The PDK used here is ASAP7 with modified .lib files: the timing, capacitance and power values were changed, while the .lef, .gds and wire RC files are unchanged. All results below are for the modified .lib, and differ from what the original PDK gives.

File: src/rtl/de_regfile_scoreboard_pkg.sv
// Shared sizing defaults for the DE-stage register file and its scoreboard.
// Latency: n/a (types and constants only).
// Backpressure: n/a.
package de_regfile_scoreboard_pkg;

    localparam int DEF_DBITS     = 32;
    localparam int DEF_REGWORDS  = 32;
    localparam int DEF_REGNOBITS = 5;
    localparam int DEF_NUM_RD    = 2;
    localparam int DEF_NUM_WB    = 1;
    localparam int DEF_CNTBITS   = 2;

    // Width needed to count every writeback port plus the squash port
    // hitting the same register in one cycle.
    function automatic int dec_width(input int num_wb);
        return $clog2(num_wb + 2);
    endfunction

endpackage

File: src/rtl/de_regfile_scoreboard_sb_counter.sv
// Pending-write counter for one register: +1 on issue, -N on retire/squash, saturating.
// Latency: new count visible the cycle after the update; underflow is combinational.
// Backpressure: none; the caller must avoid overflow (stall at max), underflow clamps to 0.
// Ports: clk, reset (async active-low), inc, dec (multi-count), cnt, underflow.
module de_regfile_scoreboard_sb_counter #(
    parameter int CNTBITS = 2,
    parameter int DECW    = 2
) (
    input  logic               clk,
    input  logic               reset,
    input  logic               inc,
    input  logic [DECW-1:0]    dec,
    output logic [CNTBITS-1:0] cnt,
    output logic               underflow
);

    // Two guard bits over the counter: one for headroom above the max, one as sign.
    localparam int AW = (CNTBITS + 2 > DECW + 1) ? CNTBITS + 2 : DECW + 1;

    logic [AW-1:0] sum;

    assign sum       = AW'(cnt) + AW'(inc) - AW'(dec);
    assign underflow = sum[AW-1];

    always_ff @(posedge clk or negedge reset) begin
        if (!reset) begin
            cnt <= '0;
        end else if (underflow) begin
            cnt <= '0;
        end else if (|sum[AW-2:CNTBITS]) begin
            cnt <= '1;
        end else begin
            cnt <= sum[CNTBITS-1:0];
        end
    end

endmodule

File: src/rtl/de_regfile_scoreboard.sv
// DE-stage register file with per-register pending-write scoreboard and WB bypass.
// Latency: operands combinational (same-cycle WB bypass); scoreboard updates next cycle.
// Backpressure: stall holds decode on RAW hazards or a full pending counter.
// Ports: issue_* / rs_* from decode, rs_data/stall/issue_accept back; wb_* from WB;
//        squash_* from AGEX; busy_vec and sticky sb_err for observation.
module de_regfile_scoreboard
    import de_regfile_scoreboard_pkg::*;
#(
    parameter int DBITS     = DEF_DBITS,
    parameter int REGWORDS  = DEF_REGWORDS,
    parameter int REGNOBITS = DEF_REGNOBITS,
    parameter int NUM_RD    = DEF_NUM_RD,
    parameter int NUM_WB    = DEF_NUM_WB,
    parameter int CNTBITS   = DEF_CNTBITS
) (
    input  logic                        clk,
    input  logic                        reset,
    input  logic                        issue_valid,
    input  logic [NUM_RD*REGNOBITS-1:0] rs_addr,
    input  logic [NUM_RD-1:0]           rs_use,
    input  logic                        issue_wr,
    input  logic [REGNOBITS-1:0]        issue_rd,
    output logic [NUM_RD*DBITS-1:0]     rs_data,
    output logic                        stall,
    output logic                        issue_accept,
    input  logic [NUM_WB-1:0]           wb_valid,
    input  logic [NUM_WB*REGNOBITS-1:0] wb_regno,
    input  logic [NUM_WB*DBITS-1:0]     wb_data,
    input  logic [NUM_WB-1:0]           wb_dec,
    input  logic                        squash_valid,
    input  logic [REGNOBITS-1:0]        squash_regno,
    output logic [REGWORDS-1:0]         busy_vec,
    output logic                        sb_err
);

    localparam int DECW = dec_width(NUM_WB);
    localparam logic [CNTBITS-1:0] CNT_MAX = '1;

    logic [DBITS-1:0]     regs      [REGWORDS];
    logic [CNTBITS-1:0]   cnt       [REGWORDS];
    logic [REGNOBITS-1:0] src_addr  [NUM_RD];
    logic [NUM_RD-1:0]    src_rdy;
    logic [REGWORDS-1:1]  inc_vec;
    logic [REGWORDS-1:1]  uflow_vec;
    logic [DECW-1:0]      dec_cnt   [1:REGWORDS-1];

    // r0 is hard-wired: never pending.
    assign cnt[0] = '0;

    for (genvar i = 0; i < NUM_RD; i++) begin : g_src
        assign src_addr[i] = rs_addr[i*REGNOBITS +: REGNOBITS];
    end

    // Operand mux: register file value, overridden by a matching writeback.
    // Later ports overwrite earlier ones so the highest index wins.
    always_comb begin
        rs_data = '0;
        for (int i = 0; i < NUM_RD; i++) begin
            if (src_addr[i] != '0) begin
                rs_data[i*DBITS +: DBITS] = regs[src_addr[i]];
                for (int j = 0; j < NUM_WB; j++) begin
                    if (wb_valid[j] && wb_regno[j*REGNOBITS +: REGNOBITS] == src_addr[i]) begin
                        rs_data[i*DBITS +: DBITS] = wb_data[j*DBITS +: DBITS];
                    end
                end
            end
        end
    end

    // A source with exactly one outstanding write is ready if that write
    // retires this cycle, since its value arrives through the bypass.
    always_comb begin
        src_rdy = '0;
        for (int i = 0; i < NUM_RD; i++) begin
            logic retire_hit;
            retire_hit = 1'b0;
            for (int j = 0; j < NUM_WB; j++) begin
                if (wb_valid[j] && wb_dec[j] &&
                    wb_regno[j*REGNOBITS +: REGNOBITS] == src_addr[i]) begin
                    retire_hit = 1'b1;
                end
            end
            src_rdy[i] = !rs_use[i] || (src_addr[i] == '0) || (cnt[src_addr[i]] == '0) ||
                         ((cnt[src_addr[i]] == CNTBITS'(1)) && retire_hit);
        end
    end

    // The full-counter check ignores same-cycle decrements on purpose: keeps
    // the stall path short at the cost of an occasional extra bubble.
    assign stall = issue_valid &&
                   (!(&src_rdy) ||
                    (issue_wr && issue_rd != '0 && cnt[issue_rd] == CNT_MAX));
    assign issue_accept = issue_valid && !stall;

    always_comb begin
        inc_vec = '0;
        for (int r = 1; r < REGWORDS; r++) begin
            inc_vec[r] = issue_accept && issue_wr && (issue_rd == REGNOBITS'(r));
            dec_cnt[r] = '0;
            for (int j = 0; j < NUM_WB; j++) begin
                if (wb_valid[j] && wb_dec[j] &&
                    wb_regno[j*REGNOBITS +: REGNOBITS] == REGNOBITS'(r)) begin
                    dec_cnt[r] = dec_cnt[r] + DECW'(1);
                end
            end
            if (squash_valid && squash_regno == REGNOBITS'(r)) begin
                dec_cnt[r] = dec_cnt[r] + DECW'(1);
            end
        end
    end

    for (genvar r = 1; r < REGWORDS; r++) begin : g_cnt
        de_regfile_scoreboard_sb_counter #(
            .CNTBITS (CNTBITS),
            .DECW    (DECW)
        ) u_cnt (
            .clk       (clk),
            .reset     (reset),
            .inc       (inc_vec[r]),
            .dec       (dec_cnt[r]),
            .cnt       (cnt[r]),
            .underflow (uflow_vec[r])
        );
    end

    // Derived from counter state only, so an async reset clears it immediately.
    always_comb begin
        busy_vec = '0;
        for (int r = 0; r < REGWORDS; r++) begin
            busy_vec[r] = (cnt[r] != '0);
        end
    end

    always_ff @(posedge clk or negedge reset) begin
        if (!reset) begin
            sb_err <= 1'b0;
        end else if (|uflow_vec) begin
            sb_err <= 1'b1;
        end
    end

    // Writes in port order so the highest port wins a same-register collision.
    always_ff @(posedge clk or negedge reset) begin
        if (!reset) begin
            for (int r = 0; r < REGWORDS; r++) begin
                regs[r] <= '0;
            end
        end else begin
            for (int j = 0; j < NUM_WB; j++) begin
                if (wb_valid[j] && wb_regno[j*REGNOBITS +: REGNOBITS] != '0) begin
                    regs[wb_regno[j*REGNOBITS +: REGNOBITS]] <= wb_data[j*DBITS +: DBITS];
                end
            end
        end
    end

endmodule

File: config.mk
export PLATFORM = asap7
export DESIGN_NAME = de_regfile_scoreboard
export DESIGN_NICKNAME = d
export VERILOG_FILES = /design/src/rtl/de_regfile_scoreboard_pkg.sv /design/src/rtl/de_regfile_scoreboard_sb_counter.sv /design/src/rtl/de_regfile_scoreboard.sv
export SDC_FILE = /design/constraint.sdc
export NUM_CORES = 2
export LEC_CHECK = 0
export BUFFER_PORTS_ARGS = -buffer_cell BUFx4_ASAP7_75t_R
export CORE_MARGIN = 1.2
export CORE_UTILIZATION = 50
export CORNER = TC
export CTS_CLUSTER_SIZE = 12
export DETAILED_ROUTE_END_ITERATION = 16
export GPL_TIMING_DRIVEN = 1
export PLACE_DENSITY = 0.68
export SYNTH_ARGS = -nofsm -noshare
export SYNTH_HDL_FRONTEND = slang
export SYNTH_HIERARCHICAL = 1
export SYNTH_MINIMUM_KEEP_SIZE = 0
export SYNTH_SLANG_ARGS = --single-unit
export TC_NLDM_LIB_FILES = /design/modified/asap7sc7p5t_AO_RVT_TT_nldm_211120.lib /design/modified/asap7sc7p5t_INVBUF_RVT_TT_nldm_220122.lib /design/modified/asap7sc7p5t_OA_RVT_TT_nldm_211120.lib /design/modified/asap7sc7p5t_SIMPLE_RVT_TT_nldm_211120.lib /design/modified/asap7sc7p5t_SEQ_RVT_TT_nldm_220123.lib
File: constraint.sdc
# times in ps, capacitances in fF
create_clock -name clk -period 2380 [get_ports clk]
set_clock_uncertainty 20 [all_clocks]
set_input_delay 357 -clock clk [delete_from_list [all_inputs] [get_ports clk]]
set_output_delay 357 -clock clk [all_outputs]
set_load 5 [all_outputs]
File: asap7_excerpts/config.mk
# Some lines of asap7/config.mk
# The design's config.mk overrides what is set with ?=.
export DONT_USE_CELLS          = *x1p*_ASAP7* *xp*_ASAP7*
export DONT_USE_CELLS          += SDF* ICG*
export IO_PLACER_H             ?= M4
export IO_PLACER_V             ?= M5
export PLACE_DENSITY ?= 0.60
export MIN_ROUTING_LAYER       ?= M2
export MIN_CLK_ROUTING_LAYER   ?= M4
export MAX_ROUTING_LAYER       ?= M7
File: asap7_excerpts/tech.lef
# Some lines of asap7/lef/asap7_tech_1x_201209.lef
LAYER M1
  TYPE ROUTING ;
  DIRECTION VERTICAL ;
  PITCH 0.036 ;
  WIDTH 0.018 ;
END M1
LAYER M2
  TYPE ROUTING ;
  DIRECTION HORIZONTAL ;
  WIDTH 0.018 ;
  PITCH 0.045 0.036 ;
END M2
LAYER M3
  TYPE ROUTING ;
  DIRECTION VERTICAL ;
  PITCH 0.036 ;
  WIDTH 0.018 ;
END M3
LAYER M4
  TYPE ROUTING ;
  DIRECTION HORIZONTAL ;
  PITCH 0.048 ;
  WIDTH 0.024 ;
END M4
LAYER M5
  TYPE ROUTING ;
  DIRECTION VERTICAL ;
  PITCH 0.048 ;
  WIDTH 0.024 ;
END M5
LAYER M6
  TYPE ROUTING ;
  DIRECTION HORIZONTAL ;
  PITCH 0.064 ;
  WIDTH 0.032 ;
END M6
LAYER M7
  TYPE ROUTING ;
  DIRECTION VERTICAL ;
  PITCH 0.064 ;
  WIDTH 0.032 ;
  TYPE ROUTING ;
  DIRECTION VERTICAL ;
END M7
# Some lines of asap7/lef/asap7sc7p5t_28_R_1x_220121a.lef
SITE asap7sc7p5t
  CLASS CORE ;
  SIZE 0.054 BY 0.270 ;
END asap7sc7p5t
File: asap7_excerpts/setRC.tcl
# Some lines of asap7/setRC.tcl
# kohm/um and fF/um, for estimates until the routed wires are extracted.
set_layer_rc -layer M2 -resistance 4.62311E-02 -capacitance 1.84542E-01
set_layer_rc -layer M3 -resistance 3.63251E-02 -capacitance 1.53955E-01
set_layer_rc -layer M4 -resistance 2.03083E-02 -capacitance 1.89434E-01
set_layer_rc -layer M5 -resistance 1.93005E-02 -capacitance 1.71593E-01
set_layer_rc -layer M6 -resistance 1.18619E-02 -capacitance 1.76146E-01
set_layer_rc -layer M7 -resistance 1.25311E-02 -capacitance 1.47030E-01
set_wire_rc -signal -resistance 3.23151E-02 -capacitance 1.73323E-01
set_wire_rc -clock -resistance 5.13971E-02 -capacitance 1.44549E-01
File: asap7_excerpts/modified/cells.lib
/* Modified .lib (not the original ASAP7 values) */
/* Excerpt of the modified library that the flow read. Cells: for some kinds of gate, the type with
   the most instances after synthesis. It also covers part of the worst setup path after synthesis.
   Some of that path's arcs have their delay table, with only the index points near the path's slews
   and loads. Of an arc's conditions, only those that set its delay on the path are kept. Further
   tables are examples, with their first few index points only. All files have the units and
   conditions of the first. Everything else is left out. */
/* /design/modified/asap7sc7p5t_AO_RVT_TT_nldm_211120.lib (modified) */
library (asap7sc7p5t_AO_RVT_TT_nldm_211120) {
  delay_model : table_lookup;
  capacitive_load_unit (1,ff);
  leakage_power_unit : "1pW";
  time_unit : "1ps";
  voltage_unit : "1V";
  nom_voltage : 0.7;
  lu_table_template (delay_template_7x7_x1) {
    variable_1 : input_net_transition;
    variable_2 : total_output_net_capacitance;
  }
  power_lut_template (power_template_7x7_x1) {
    variable_1 : input_transition_time;
    variable_2 : total_output_net_capacitance;
  }
  cell (AO21x1_ASAP7_75t_R) {
    area : 0.08748;
    leakage_power () {
      value : 123.76;
    }
    pin (Y) {
      direction : output;
      function : "(A1 * A2) + (B)";
      max_capacitance : 46.08;
      timing () {
        related_pin : "A1";
        timing_sense : positive_unate;
        timing_type : combinational;
        cell_rise (delay_template_7x7_x1) {
          index_1 ("5, 10");
          index_2 ("0.72, 1.44");
          values ( \
            "15.8188, 18.9236", \
            "16.8699, 19.9732" \
          );
        }
      }
      internal_power () {
        related_pin : "B";
        when : "(!A1 * !A2)";
        rise_power (power_template_7x7_x1) {
          index_1 ("5, 10");
          index_2 ("0.72, 1.44, 2.88");
          values ( \
            "0.104104, 0.10828, 0.111698", \
            "0.0998194, 0.103759, 0.107303" \
          );
        }
      }
    }
    pin (A1) {
      direction : input;
      capacitance : 0.467061;
    }
    pin (A2) {
      direction : input;
      capacitance : 0.478817;
    }
    pin (B) {
      direction : input;
      capacitance : 0.479419;
    }
  }
}
/* /design/modified/asap7sc7p5t_INVBUF_RVT_TT_nldm_220122.lib (modified) */
library (asap7sc7p5t_INVBUF_RVT_TT_nldm_211120) {
  lu_table_template (delay_template_7x7_x1) {
    variable_1 : input_net_transition;
    variable_2 : total_output_net_capacitance;
  }
  cell (BUFx2_ASAP7_75t_R) {
    area : 0.0729;
    leakage_power () {
      value : 107.777;
    }
    pin (Y) {
      direction : output;
      function : "A";
      max_capacitance : 92.16;
    }
    pin (A) {
      direction : input;
      capacitance : 0.534279;
    }
  }
  cell (BUFx6f_ASAP7_75t_R) {
    area : 0.1458;
    pin (Y) {
      direction : output;
      function : "A";
      max_capacitance : 184.32;
      timing () {
        related_pin : "A";
        timing_sense : positive_unate;
        timing_type : combinational;
        cell_fall (delay_template_7x7_x1) {
          index_1 ("10, 20, 40, 80");
          index_2 ("2.88, 5.76");
          values ( \
            "27.2361, 30.7017", \
            "32.741, 36.1575", \
            "42.0015, 45.5875", \
            "54.7909, 58.6945" \
          );
        }
      }
    }
    pin (A) {
      direction : input;
      capacitance : 1.20287;
    }
  }
  cell (INVx1_ASAP7_75t_R) {
    area : 0.04374;
    leakage_power () {
      value : 40.4155;
    }
    pin (Y) {
      direction : output;
      function : "!A";
      max_capacitance : 46.08;
      timing () {
        related_pin : "A";
        timing_sense : negative_unate;
        timing_type : combinational;
        cell_rise (delay_template_7x7_x1) {
          index_1 ("5, 10, 20");
          index_2 ("0.72, 1.44");
          values ( \
            "10.1535, 14.4666", \
            "12.7881, 17.0754", \
            "17.042, 22.4448" \
          );
        }
      }
    }
    pin (A) {
      direction : input;
      capacitance : 0.464946;
    }
  }
}
/* /design/modified/asap7sc7p5t_OA_RVT_TT_nldm_211120.lib (modified) */
library (asap7sc7p5t_OA_RVT_TT_nldm_211120) {
  lu_table_template (delay_template_7x7_x1) {
    variable_1 : input_net_transition;
    variable_2 : total_output_net_capacitance;
  }
  power_lut_template (power_template_7x7_x1) {
    variable_1 : input_transition_time;
    variable_2 : total_output_net_capacitance;
  }
  cell (OA211x2_ASAP7_75t_R) {
    area : 0.11664;
    leakage_power () {
      value : 175.875;
    }
    pin (Y) {
      direction : output;
      function : "(A1 * B * C) + (A2 * B * C)";
      max_capacitance : 92.16;
      internal_power () {
        related_pin : "C";
        when : "(!A1 * A2 * B)";
        rise_power (power_template_7x7_x1) {
          index_1 ("5, 10");
          index_2 ("1.44, 2.88, 5.76");
          values ( \
            "0.131365, 0.13568, 0.141193", \
            "0.129989, 0.134401, 0.140293" \
          );
        }
      }
    }
    pin (A1) {
      direction : input;
      capacitance : 0.483211;
    }
    pin (A2) {
      direction : input;
      capacitance : 0.511739;
    }
    pin (B) {
      direction : input;
      capacitance : 0.389874;
    }
    pin (C) {
      direction : input;
      capacitance : 0.400409;
    }
  }
  cell (OA21x2_ASAP7_75t_R) {
    area : 0.10206;
    pin (Y) {
      direction : output;
      function : "(A1 * B) + (A2 * B)";
      max_capacitance : 92.16;
      timing () {
        related_pin : "A2";
        timing_sense : positive_unate;
        timing_type : combinational;
        cell_fall (delay_template_7x7_x1) {
          index_1 ("20, 40, 80");
          index_2 ("1.44, 2.88");
          values ( \
            "45.5041, 51.0798", \
            "55.194, 60.802", \
            "69.1159, 75.069" \
          );
        }
      }
    }
    pin (A1) {
      direction : input;
      capacitance : 0.549137;
    }
    pin (A2) {
      direction : input;
      capacitance : 0.579042;
    }
    pin (B) {
      direction : input;
      capacitance : 0.566927;
    }
  }
}
/* /design/modified/asap7sc7p5t_SIMPLE_RVT_TT_nldm_211120.lib (modified) */
library (asap7sc7p5t_SIMPLE_RVT_TT_nldm_211120) {
  lu_table_template (delay_template_7x7_x1) {
    variable_1 : input_net_transition;
    variable_2 : total_output_net_capacitance;
  }
  cell (AND3x1_ASAP7_75t_R) {
    area : 0.08748;
    leakage_power () {
      value : 89.6764;
    }
    pin (Y) {
      direction : output;
      function : "(A * B * C)";
      max_capacitance : 46.08;
    }
    pin (A) {
      direction : input;
      capacitance : 0.424624;
    }
    pin (B) {
      direction : input;
      capacitance : 0.398171;
    }
    pin (C) {
      direction : input;
      capacitance : 0.397649;
    }
  }
  cell (AND4x1_ASAP7_75t_R) {
    area : 0.10206;
    pin (Y) {
      direction : output;
      function : "(A * B * C * D)";
      max_capacitance : 46.08;
      timing () {
        related_pin : "C";
        timing_sense : positive_unate;
        timing_type : combinational;
        cell_fall (delay_template_7x7_x1) {
          index_1 ("5, 10, 20");
          index_2 ("0.72, 1.44, 2.88");
          values ( \
            "27.1056, 31.8332, 40.5114", \
            "30.2748, 35.0532, 43.6608", \
            "36.3958, 41.1341, 49.7704" \
          );
        }
      }
    }
    pin (A) {
      direction : input;
      capacitance : 0.428126;
    }
    pin (B) {
      direction : input;
      capacitance : 0.397815;
    }
    pin (C) {
      direction : input;
      capacitance : 0.395499;
    }
    pin (D) {
      direction : input;
      capacitance : 0.408801;
    }
  }
  cell (FAx1_ASAP7_75t_R) {
    area : 0.20412;
    leakage_power () {
      value : 256.749;
    }
    pin (CON) {
      direction : output;
      function : "(!A * !B) + (!A * !CI) + (!B * !CI)";
      max_capacitance : 46.08;
    }
    pin (SN) {
      direction : output;
      function : "(A * B * !CI) + (A * !B * CI) + (!A * B * CI) + (!A * !B * !CI)";
      max_capacitance : 46.08;
      timing () {
        related_pin : "CI";
        timing_sense : positive_unate;
        timing_type : combinational;
        when : "(!A * B)";
        cell_fall (delay_template_7x7_x1) {
          index_1 ("10, 20");
          index_2 ("1.44, 2.88, 5.76");
          values ( \
            "58.036, 88.4839, 148.889", \
            "61.2616, 92.119, 152.365" \
          );
        }
      }
    }
    pin (A) {
      direction : input;
      capacitance : 1.29714;
    }
    pin (B) {
      direction : input;
      capacitance : 1.41766;
    }
    pin (CI) {
      direction : input;
      capacitance : 1.06107;
    }
  }
  cell (NAND2x1_ASAP7_75t_R) {
    area : 0.08748;
    leakage_power () {
      value : 77.5502;
    }
    pin (Y) {
      direction : output;
      function : "(!A) + (!B)";
      max_capacitance : 46.08;
      timing () {
        related_pin : "B";
        timing_sense : negative_unate;
        timing_type : combinational;
        cell_fall (delay_template_7x7_x1) {
          index_1 ("10, 20");
          index_2 ("0.72, 1.44, 2.88");
          values ( \
            "10.3425, 13.0486, 18.3064", \
            "12.9741, 16.6482, 22.537" \
          );
        }
      }
    }
    pin (A) {
      direction : input;
      capacitance : 0.712932;
    }
    pin (B) {
      direction : input;
      capacitance : 0.713038;
    }
  }
  cell (NOR2x1_ASAP7_75t_R) {
    area : 0.08748;
    leakage_power () {
      value : 67.2915;
    }
    pin (Y) {
      direction : output;
      function : "(!A * !B)";
      max_capacitance : 46.08;
      timing () {
        related_pin : "A";
        timing_sense : negative_unate;
        timing_type : combinational;
        cell_rise (delay_template_7x7_x1) {
          index_1 ("5, 10");
          index_2 ("0.72, 1.44");
          values ( \
            "13.0096, 16.9424", \
            "15.1173, 19.0811" \
          );
        }
      }
    }
    pin (A) {
      direction : input;
      capacitance : 0.841142;
    }
    pin (B) {
      direction : input;
      capacitance : 0.854431;
    }
  }
  cell (OR3x1_ASAP7_75t_R) {
    area : 0.08748;
    leakage_power () {
      value : 91.8714;
    }
    pin (Y) {
      direction : output;
      function : "(A) + (B) + (C)";
      max_capacitance : 46.08;
    }
    pin (A) {
      direction : input;
      capacitance : 0.425886;
    }
    pin (B) {
      direction : input;
      capacitance : 0.398205;
    }
    pin (C) {
      direction : input;
      capacitance : 0.398411;
    }
  }
  cell (OR5x1_ASAP7_75t_R) {
    area : 0.11664;
    pin (Y) {
      direction : output;
      function : "(A) + (B) + (C) + (D) + (E)";
      max_capacitance : 46.08;
      timing () {
        related_pin : "E";
        timing_sense : positive_unate;
        timing_type : combinational;
        cell_fall (delay_template_7x7_x1) {
          index_1 ("10, 20");
          index_2 ("0.72, 1.44");
          values ( \
            "79.5665, 87.2972", \
            "82.7893, 90.5289" \
          );
        }
      }
    }
    pin (A) {
      direction : input;
      capacitance : 0.371996;
    }
    pin (B) {
      direction : input;
      capacitance : 0.33816;
    }
    pin (C) {
      direction : input;
      capacitance : 0.336964;
    }
    pin (D) {
      direction : input;
      capacitance : 0.337418;
    }
    pin (E) {
      direction : input;
      capacitance : 0.36428;
    }
  }
  cell (TIEHIx1_ASAP7_75t_R) {
    area : 0.04374;
    leakage_power () {
      value : 1.20126;
    }
    pin (H) {
      direction : output;
      function : "1";
    }
  }
  cell (XNOR2x2_ASAP7_75t_R) {
    area : 0.16038;
    leakage_power () {
      value : 250.729;
    }
    pin (Y) {
      direction : output;
      function : "(A * B) + (!A * !B)";
      max_capacitance : 92.16;
      timing () {
        related_pin : "A";
        timing_sense : positive_unate;
        timing_type : combinational;
        when : "B";
        cell_rise (delay_template_7x7_x1) {
          index_1 ("5, 10, 20");
          index_2 ("1.44, 2.88");
          values ( \
            "39.1022, 45.7012", \
            "41.1639, 47.7621", \
            "45.1782, 51.7545" \
          );
        }
      }
    }
    pin (A) {
      direction : input;
      capacitance : 0.943475;
    }
    pin (B) {
      direction : input;
      capacitance : 0.912138;
    }
  }
}
/* /design/modified/asap7sc7p5t_SEQ_RVT_TT_nldm_220123.lib (modified) */
library (asap7sc7p5t_SEQ_RVT_TT_nldm_220123) {
  lu_table_template (delay_template_7x7) {
    variable_1 : input_net_transition;
    variable_2 : total_output_net_capacitance;
  }
  power_lut_template (passive_power_template_7x1) {
    variable_1 : input_transition_time;
  }
  cell (DFFASRHQNx1_ASAP7_75t_R) {
    area : 0.37908;
    leakage_power () {
      value : 349.152;
    }
    pin (QN) {
      direction : output;
      function : "IQN";
      max_capacitance : 46.08;
      timing () {
        related_pin : "CLK";
        timing_sense : non_unate;
        timing_type : rising_edge;
        cell_rise (delay_template_7x7) {
          index_1 ("5, 10, 20");
          index_2 ("0.72, 1.44, 2.88");
          values ( \
            "77.4419, 85.2736, 98.1524", \
            "80.0462, 87.8754, 100.763", \
            "85.1128, 92.9681, 105.842" \
          );
        }
      }
    }
    pin (CLK) {
      direction : input;
      capacitance : 0.379577;
      internal_power () {
        when : "(!D * !RESETN * !SETN * !QN)";
        rise_power (passive_power_template_7x1) {
          index_1 ("5, 10, 20");
          values ( \
            "0.291045, 0.287878, 0.282559" \
          );
        }
      }
    }
    pin (D) {
      direction : input;
      capacitance : 0.460577;
    }
    pin (RESETN) {
      direction : input;
      capacitance : 0.606628;
    }
    pin (SETN) {
      direction : input;
      capacitance : 0.885149;
    }
    ff (IQN,IQNN) {
      clear : "!SETN";
      clocked_on : "CLK";
      next_state : "!D";
      preset : "!RESETN";
    }
  }
}
The following results are with the modified .lib, not the original.
Word level (Yosys, flattened, before mapping) --
Index checks and enable logic that the tools add are counted.
Word-level totals: bits of input ports 66, register bits 1087, output and inout port bits 99, logic and storage cells 571
Cells by class: reduce and logical (&&, ||, !) cells 159, $add $sub $neg 93, equality and inequality tests 98, muxes and demuxes 148, $lt $le $gt $ge 5, bitwise gates (word level) 4
Operators by type and width (count):
- bitwise mux 1024 bit | 1
- binary-select mux 32 bit (select 5 bit) | 2
- two-way mux 32 bit | 9
- == test 5 bit (second input constant) | 48
- two-way mux 2 bit | 99
- demux 32 bit (select 5 bit) | 1
- subtractor 4 x 2 -> 4 bit | 31
- == test 5 x 4 -> 1 bit (second input constant) | 24
- logical AND 1 bit | 107
- adder 2 x 1 -> 3 bit | 31
- adder 2 x 1 -> 2 bit (second input constant) | 31
- nonzero test 2 bit | 31
- == test 5 x 3 -> 1 bit (second input constant) | 12
- two-way mux 1 bit | 33
- OR reduction 31 bit | 1
- binary-select mux 2 bit (select 5 bit) | 3
- == test 5 x 2 -> 1 bit (second input constant) | 6
- greater-or-equal comparator 6 bit (second input constant) | 4
- inverter 5 -> 6 bit | 4
- nonzero test 5 bit | 4
- == test 5 x 1 -> 1 bit (second input constant) | 3
- == test 5 bit | 2
- zero test 5 bit | 2
- logical OR 1 bit | 7
- 6 further kinds | 11

Longest topological paths before layout --
depth after elaboration 19, mapped depth 22

Cells and area by module --
Netlist, hierarchy kept.
Modules (own cells, without submodules):
- de_regfile_scoreboard | area an instance 988.655 µm², cells each 7937, instances 1
- de_regfile_scoreboard_sb_counter | area an instance 2.566 µm², cells each 21, instances 31

Worst setup path after synthesis --
OpenSTA, ideal clock, no wires.
path type in2reg, from in rs_addr[0], to reg sb_err, library setup time 13.2 ps, arrival 1322.3 ps, path slack 1024.4 ps, cell stages on the path 21, cells stage by stage BUFx6f -> BUFx12f -> NAND2x1 -> OA211x2 -> OA21x2 -> OR4x1 -> AND4x1 -> OA33x2 -> OA211x2 -> BUFx6f -> AND4x1 -> BUFx2 -> INVx1 -> NAND2x1 -> FAx1 -> OR3x1 -> AND2x2 -> OR4x1 -> OR5x1 -> OR4x1 -> BUFx2
On the way: longest elaborated chain between the ends 18, elaborated cells between the ends (all ways) 115, those cells by class add/sub: 62; eq/ne: 2; mux: 4; bitwise: 1; reduce/logical: 46
Ends and longest elaborated chain:
- start: declaration | line de_regfile_scoreboard.sv:19 | input logic [NUM_RD*REGNOBITS-1:0] rs_addr,
- inverter 5 -> 6 bit (implied by the code) | line de_regfile_scoreboard.sv:83, de_regfile_scoreboard.sv:84
- binary-select mux 2 bit (select 5 bit) | line de_regfile_scoreboard.sv:83, de_regfile_scoreboard.sv:84
- two-way mux 2 bit (implied by the code) (2 in series) | line de_regfile_scoreboard.sv:83, de_regfile_scoreboard.sv:84
- == test 2 x 1 -> 1 bit or zero test 2 bit (tied branches) | line de_regfile_scoreboard.sv:84, de_regfile_scoreboard.sv:83
- logical AND 1 bit or logical OR 1 bit (tied branches) | line de_regfile_scoreboard.sv:84, de_regfile_scoreboard.sv:83
- logical OR 1 bit * | line de_regfile_scoreboard.sv:83 | src_rdy[i] = !rs_use[i] || (src_addr[i] == '0) || (cnt[src_addr[i]] == '0) ||
- AND reduction 2 bit * | line de_regfile_scoreboard.sv:91 | (!(&src_rdy) ||
- zero test 1 bit * | line de_regfile_scoreboard.sv:91
- (+2 left out)
- zero test 1 bit * | line de_regfile_scoreboard.sv:93 | assign issue_accept = issue_valid && !stall;
- logical AND 1 bit * | line de_regfile_scoreboard.sv:93
- logical AND 1 bit * (2 in series) | line de_regfile_scoreboard.sv:98 | inc_vec[r] = issue_accept && issue_wr && (issue_rd == REGNOBITS'(r));
- named net inc_vec, one bit | line de_regfile_scoreboard.sv:43 | logic [REGWORDS-1:1] inc_vec;
- adder 2 x 1 -> 3 bit * | line de_regfile_scoreboard_sb_counter.sv:22 | assign sum = AW'(cnt) + AW'(inc) - AW'(dec);
- subtractor 4 x 2 -> 4 bit * | line de_regfile_scoreboard_sb_counter.sv:22
- named net uflow_vec, one bit | line de_regfile_scoreboard.sv:44 | logic [REGWORDS-1:1] uflow_vec;
- OR reduction 31 bit * | line de_regfile_scoreboard.sv:137 | end else if (|uflow_vec) begin
- end signal: assignment | line de_regfile_scoreboard.sv:136 | sb_err <= 1'b0;
- end signal: assignment | line de_regfile_scoreboard.sv:138 | sb_err <= 1'b1;
- end: declaration | line de_regfile_scoreboard.sv:33 | output logic sb_err
The timed path passes the listed nets; every way through them passes the cells marked *. The select of a mux whose other input is x is not followed. A chain may end at the register's enable or synchronous reset.

Final worst setup path --
from in rs_addr[0], to out rs_data[6]
On the way: longest elaborated chain between the ends 6, elaborated cells between the ends (all ways) 9, those cells by class eq/ne: 1; mux: 5; bitwise: 1; reduce/logical: 2
Ends and longest elaborated chain:
- inverter 5 -> 6 bit (implied by the code) | line de_regfile_scoreboard.sv:60 | rs_data[i*DBITS +: DBITS] = regs[src_addr[i]];
- binary-select mux 32 bit (select 5 bit) | line de_regfile_scoreboard.sv:60
- two-way mux 32 bit (implied by the code) (2 in series) | line de_regfile_scoreboard.sv:60
- two-way mux 32 bit | line de_regfile_scoreboard.sv:62 | if (wb_valid[j] && wb_regno[j*REGNOBITS +: REGNOBITS] == src_addr[i]) begin
- two-way mux 32 bit * | line de_regfile_scoreboard.sv:59 | if (src_addr[i] != '0) begin
- end: declaration | line de_regfile_scoreboard.sv:23 | output logic [NUM_RD*DBITS-1:0] rs_data,
Mark *: on every way between the ends. The rest lies on a longest branch, timed or not. The select of a mux whose other input is x is not followed.

The excerpt's cells in the synthesized netlist --
Instances and area:
- AO21x1 | count 1121, area of all instances 98.065 µm²
- NAND2x1 | count 1098, area of all instances 96.053 µm²
- OA211x2 | count 1070, area of all instances 124.805 µm²
- DFFASRHQNx1 | count 1055, area of all instances 399.929 µm²
- NOR2x1 | count 1038, area of all instances 90.804 µm²
- BUFx2 | count 830, area of all instances 60.507 µm²
- INVx1 | count 769, area of all instances 33.636 µm²
- OR3x1 | count 535, area of all instances 46.802 µm²
- AND3x1 | count 208, area of all instances 18.196 µm²
- OA21x2 | count 72, area of all instances 7.348 µm²
- AND4x1 | count 52, area of all instances 5.307 µm²
- XNOR2x2 | count 36, area of all instances 5.774 µm²
- OR5x1 | count 35, area of all instances 4.082 µm²
- TIEHIx1 | count 32, area of all instances 1.400 µm²
- FAx1 | count 31, area of all instances 6.328 µm²
- BUFx6f | count 8, area of all instances 1.166 µm²
- types not in the excerpt (28) | count 598, area of all instances 68.001 µm²
- total | count 8588, area of all instances 1068.204 µm²

Cell delays on the worst setup path before layout --
OpenSTA, ideal clock, no wires.
Start of the path: path type in2reg, arrival at the input port 357.0 ps
Arcs:
- BUFx6f | pins A -> Y, transitions rise -> rise, slew at the input 0.0 ps, fanout 10, output load 8.32 fF, arc delay 26.6 ps
- BUFx12f | pins A -> Y, transitions rise -> rise, slew at the input 25.4 ps, fanout 10, output load 7.72 fF, arc delay 34.5 ps
- NAND2x1 | pins A -> Y, transitions rise -> fall, slew at the input 17.5 ps, fanout 1, output load 0.38 fF, arc delay 11.5 ps
- OA211x2 | pins B -> Y, transitions fall -> fall, slew at the input 18.6 ps, fanout 1, output load 0.58 fF, arc delay 60.0 ps
- OA21x2 | pins A2 -> Y, transitions fall -> fall, slew at the input 20.3 ps, fanout 1, output load 0.40 fF, arc delay 41.6 ps
- OR4x1 | pins B -> Y, transitions fall -> fall, slew at the input 12.7 ps, fanout 1, output load 0.43 fF, arc delay 58.6 ps
- AND4x1 | pins A -> Y, transitions fall -> fall, slew at the input 20.9 ps, fanout 1, output load 0.54 fF, arc delay 32.9 ps
- OA33x2 | pins A3 -> Y, transitions fall -> fall, slew at the input 13.2 ps, fanout 1, output load 0.39 fF, arc delay 62.0 ps
- OA211x2 | pins C -> Y, transitions fall -> fall, slew at the input 21.2 ps, fanout 6, output load 4.19 fF, arc delay 79.8 ps
- BUFx6f | pins A -> Y, transitions fall -> fall, slew at the input 39.9 ps, fanout 10, output load 3.87 fF, arc delay 43.2 ps
- AND4x1 | pins C -> Y, transitions fall -> fall, slew at the input 15.8 ps, fanout 1, output load 0.53 fF, arc delay 32.6 ps
- BUFx2 | pins A -> Y, transitions fall -> fall, slew at the input 14.4 ps, fanout 2, output load 1.94 fF, arc delay 35.1 ps
- INVx1 | pins A -> Y, transitions fall -> rise, slew at the input 17.4 ps, fanout 1, output load 0.71 fF, arc delay 15.9 ps
- NAND2x1 | pins B -> Y, transitions rise -> fall, slew at the input 17.4 ps, fanout 1, output load 1.06 fF, arc delay 13.9 ps
- FAx1 | pins CI -> SN, transitions fall -> fall, slew at the input 16.0 ps, fanout 4, output load 2.04 fF, arc delay 72.8 ps
- OR3x1 | pins B -> Y, transitions fall -> fall, slew at the input 58.6 ps, fanout 1, output load 0.38 fF, arc delay 63.0 ps
- AND2x2 | pins B -> Y, transitions fall -> fall, slew at the input 19.5 ps, fanout 1, output load 0.41 fF, arc delay 38.5 ps
- OR4x1 | pins D -> Y, transitions fall -> fall, slew at the input 14.1 ps, fanout 1, output load 0.36 fF, arc delay 62.3 ps
- OR5x1 | pins E -> Y, transitions fall -> fall, slew at the input 19.7 ps, fanout 1, output load 0.41 fF, arc delay 79.3 ps
- OR4x1 | pins D -> Y, transitions fall -> fall, slew at the input 23.6 ps, fanout 1, output load 0.53 fF, arc delay 66.9 ps
- BUFx2 | pins A -> Y, transitions fall -> fall, slew at the input 21.8 ps, fanout 1, output load 0.46 fF, arc delay 34.5 ps
End of the path: arrival 1322.3 ps, required time 2346.8 ps, path slack 1024.4 ps

The following results are with the modified .lib, not the original.
==> flow_summary.json <==
{
  "critPathSlowestCell": "BUFx6f",
  "seqCellArea_um2": 400,
  "cts_setup_buffers": 0,
  "worstHoldStart": "regs[0]$_DFFE_PN0P_",
  "ant_nets": 0,
  "wl_mm": 32.7,
  "core-area_um2": 2120,
  "via_count": 86100,
  "setup_tns_ps": 0,
  "synth.distinct_cells": 44,
  "grt_pass1_wl_mm": 46.1,
  "pwr-share-comb": 0.315,
  "cp_max_fo": 109,
  "p_switching_mw": 0.622,
  "highest_layer": "M7",
  "grt_pass1_vias": 72300,
  "cp-startpoint": "rs_addr[0]",
  "synth.area.top_cells": "DFFASRHQNx1 37%, OA211x2 12%, AO21x1 9.2%",
  "diodes": 0,
  "postCtsResizedCells": 0,
  "clk_pin_slew_ps": 19,
  "grt_use_total": 0.159,
  "status": "complete, no violations",
  "port_buffers": 163,
  "max-clock-path-buffers": 3,
  "m4WireLength_mm": 5.42,
  "drc": 0,
  "wire_per_inst_um": 3.43,
  "layout_common_cells": "1,121 x AO21x1, 1,098 x NAND2x1, 1,070 x OA211x2",
  "die_w_um": 48.6,
  "yosysWarnings": 63,
  "internal_power_mw": 1.35,
  "netlist_area_um2": 1070,
  "synth.largest_area_cell": "DFFASRHQNx1",
  "max_stage_delay_ps": 118,
  "pin_count": 165,
  "crit_path_end_kind": "output port",
  "hpwlAfterDp_mm": 18.4,
  "place_area_um2": 1090,
  "fin_util": 0.535,
  "synth_top_area_share": 0.374,
  "layout-drive-gt1-share": 0.201,
  "max_cap_viol_count": 0,
  "vdd_drop_max_mv": 0.853,
  "cp-start-kind": "input port",
  "powerDensity_nw_per_um2": 1740,
  "min_period_over_period": 0.726,
  "initial_core_util": 0.504,
  "hold_buffers": 0,
  "place_congestion": 0.600,
  "crit_arrival_ps": 1352,
  "m2_length_mm": 10.2,
  "dieArea_um2": 2360,
  "holdPathEnd": "regs[0]$_DFFE_PN0P_",
  "max_slew_margin": 0.0262,
  "critPathRequiredTime_ps": 2003,
  "period_needed_ps": 1729,
  "drt_iter0_drc": 2555,
  "crit_top_cell": "BUFx6f",
  "area_growth_syn_to_layout_pct": 6.16,
  "tightest_slew_ps": 312,
  "fill_cells": 11000,
  "finalMaxSlewViolations": 0,
  "syn_avg_cell_area_um2": 0.124,
  "r2r_end": "sb_err$_DFFE_PN0P_",
  "crit_type": "in2out",
  "final_area_um2": 1130,
  "m3_length_mm": 16.1,
  "grt-ovfl-total": 0,
  "reg2regPathDepth": 17,
  "clock_latency_ps": 166,
  "max_freq_mhz": 579,
  "ctsHtreeMaxLevel": 3,
  "holdWs_ps": 68.1,
  "firstDrtPassIters": 6,
  "nets": 9203,
  "rsz0062_at_grt": "false",
  "multiInputGateArea_um2": 566,
  "hold_class": "reg2reg",
  "hold_violations": 0,
  "drt-vias-per-instance": 9.03,
  "path_cells": "BUFx12, BUFx6f, BUFx6f, BUFx6f, OA211x2, OR3x1, AND3x1, OA21x2, OR3x1, OA211x2, BUFx4",
  "numCtsBuffers": 97,
  "synthCells": 8588,
  "grt_max_degree": 110,
  "power_frac_seq": 0.431,
  "r2r_slack_ps": 1108,
  "root_buffer": "BUFx16f",
  "cts_tree": "done",
  "ys_seq_elements": 1055,
  "p_sw_frac": 0.315,
  "min_path_cells": 1,
  "layout.cells.most_common": "AO21x1",
  "p_clk_frac": 0.254,
  "synth-async-reset-ratio": 1.00,
  "rows": 170,
  "ys_seq_area_frac": 0.374,
  "synthFlopType": "DFFASRHQNx1",
  "leakagePower_nw": 758,
  "reg2reg_from": "g_cnt[10].u_cnt/cnt[0]$_DFF_PN0_",
  "finalSetupViolations": 0,
  "die_h_um": 48.6,
  "clock_sinks": 1055
}
-- worst max-delay path: cells and delay by family --
kind	cells	cell delay (ps)
buffers and inverters	5	448
AOI/OAI and AO/OA	3	227
and+or+nand+nor	3	150
-- registers in the layout, indices dropped and copies added, names as in the netlist --
name and flops:
sb_err 1, regs 992, g_cnt.u_cnt/cnt 62
-- logic make-up after synthesis --
kind of cell    synth area share
compound gates             0.240
other cells              0.00135
flops                      0.374
simple gates               0.273
buf+inv                   0.0939
xor+xnor                  0.0112
fa+ha+maj                0.00592
-- power groups by stage --
stage	Sequential [mW]	Clock [mW]	Combinational, mW
floorplan	0.848	0	0.520
global placement	0.861	0	0.602
detailed placement	0.863	0	0.610
CTS	0.850	0.501	0.613
global route	0.860	0.520	0.650
finish	0.852	0.501	0.622
-- worst max path at each step --
stage / end / cells after the start
after floorplan: sb_err$_DFFE_PN0P_ / 21
after global placement: sb_err$_DFFE_PN0P_ / 17
after detailed placement: sb_err$_DFFE_PN0P_ / 17
after CTS: rs_data[38] / 13
after global routing: rs_data[38] / 13
final: rs_data[6] / 11
-- layout make-up --
cell class                 count  area share
timing repair buffer         287      0.0280
tap                          426      0.0110
clock inverter                 3    0.000694
multi-input combinational   5837       0.500
clock buffer                  99      0.0373
sequential                  1055       0.353
tie                         1056      0.0407
inverter                     772      0.0301
-- synth_stat cells (all sizes together), types with 67 or more instances --
master,instances
OA21,72
DFFASRHQN,1055
NAND2,1100
OAI21,82
XNOR2,67
AND3,208
OR3,535
OA211,1070
BUF,891
INV,772
AO21,1121
AND2,157
NOR2,1038
-- per-layer routing --
layer  global-route usage  up-vias
M7                0.00169        -
M6               0.000336       10
M5                 0.0266       31
M4                 0.0479      705
M3                  0.331     8300
M2                  0.370    48200
M1                      -    28800
-- stage by stage --
| step | cells | setup WS (ps) | power (mW) |
|---|---|---|---|
| 5_1_grt | 9535 | 659 | 2.03 |
| 4_1_cts | 9535 | 721 | 1.96 |
| 6_report | 9535 | 651 | 1.98 |
| 3_5_place_dp | 9433 | 648 | 1.47 |
| 3_3_place_gp | 9433 | 667 | 1.46 |
| 2_1_floorplan | 9611 | 1024 | 1.37 |
(Power assumes the default switching activity.)
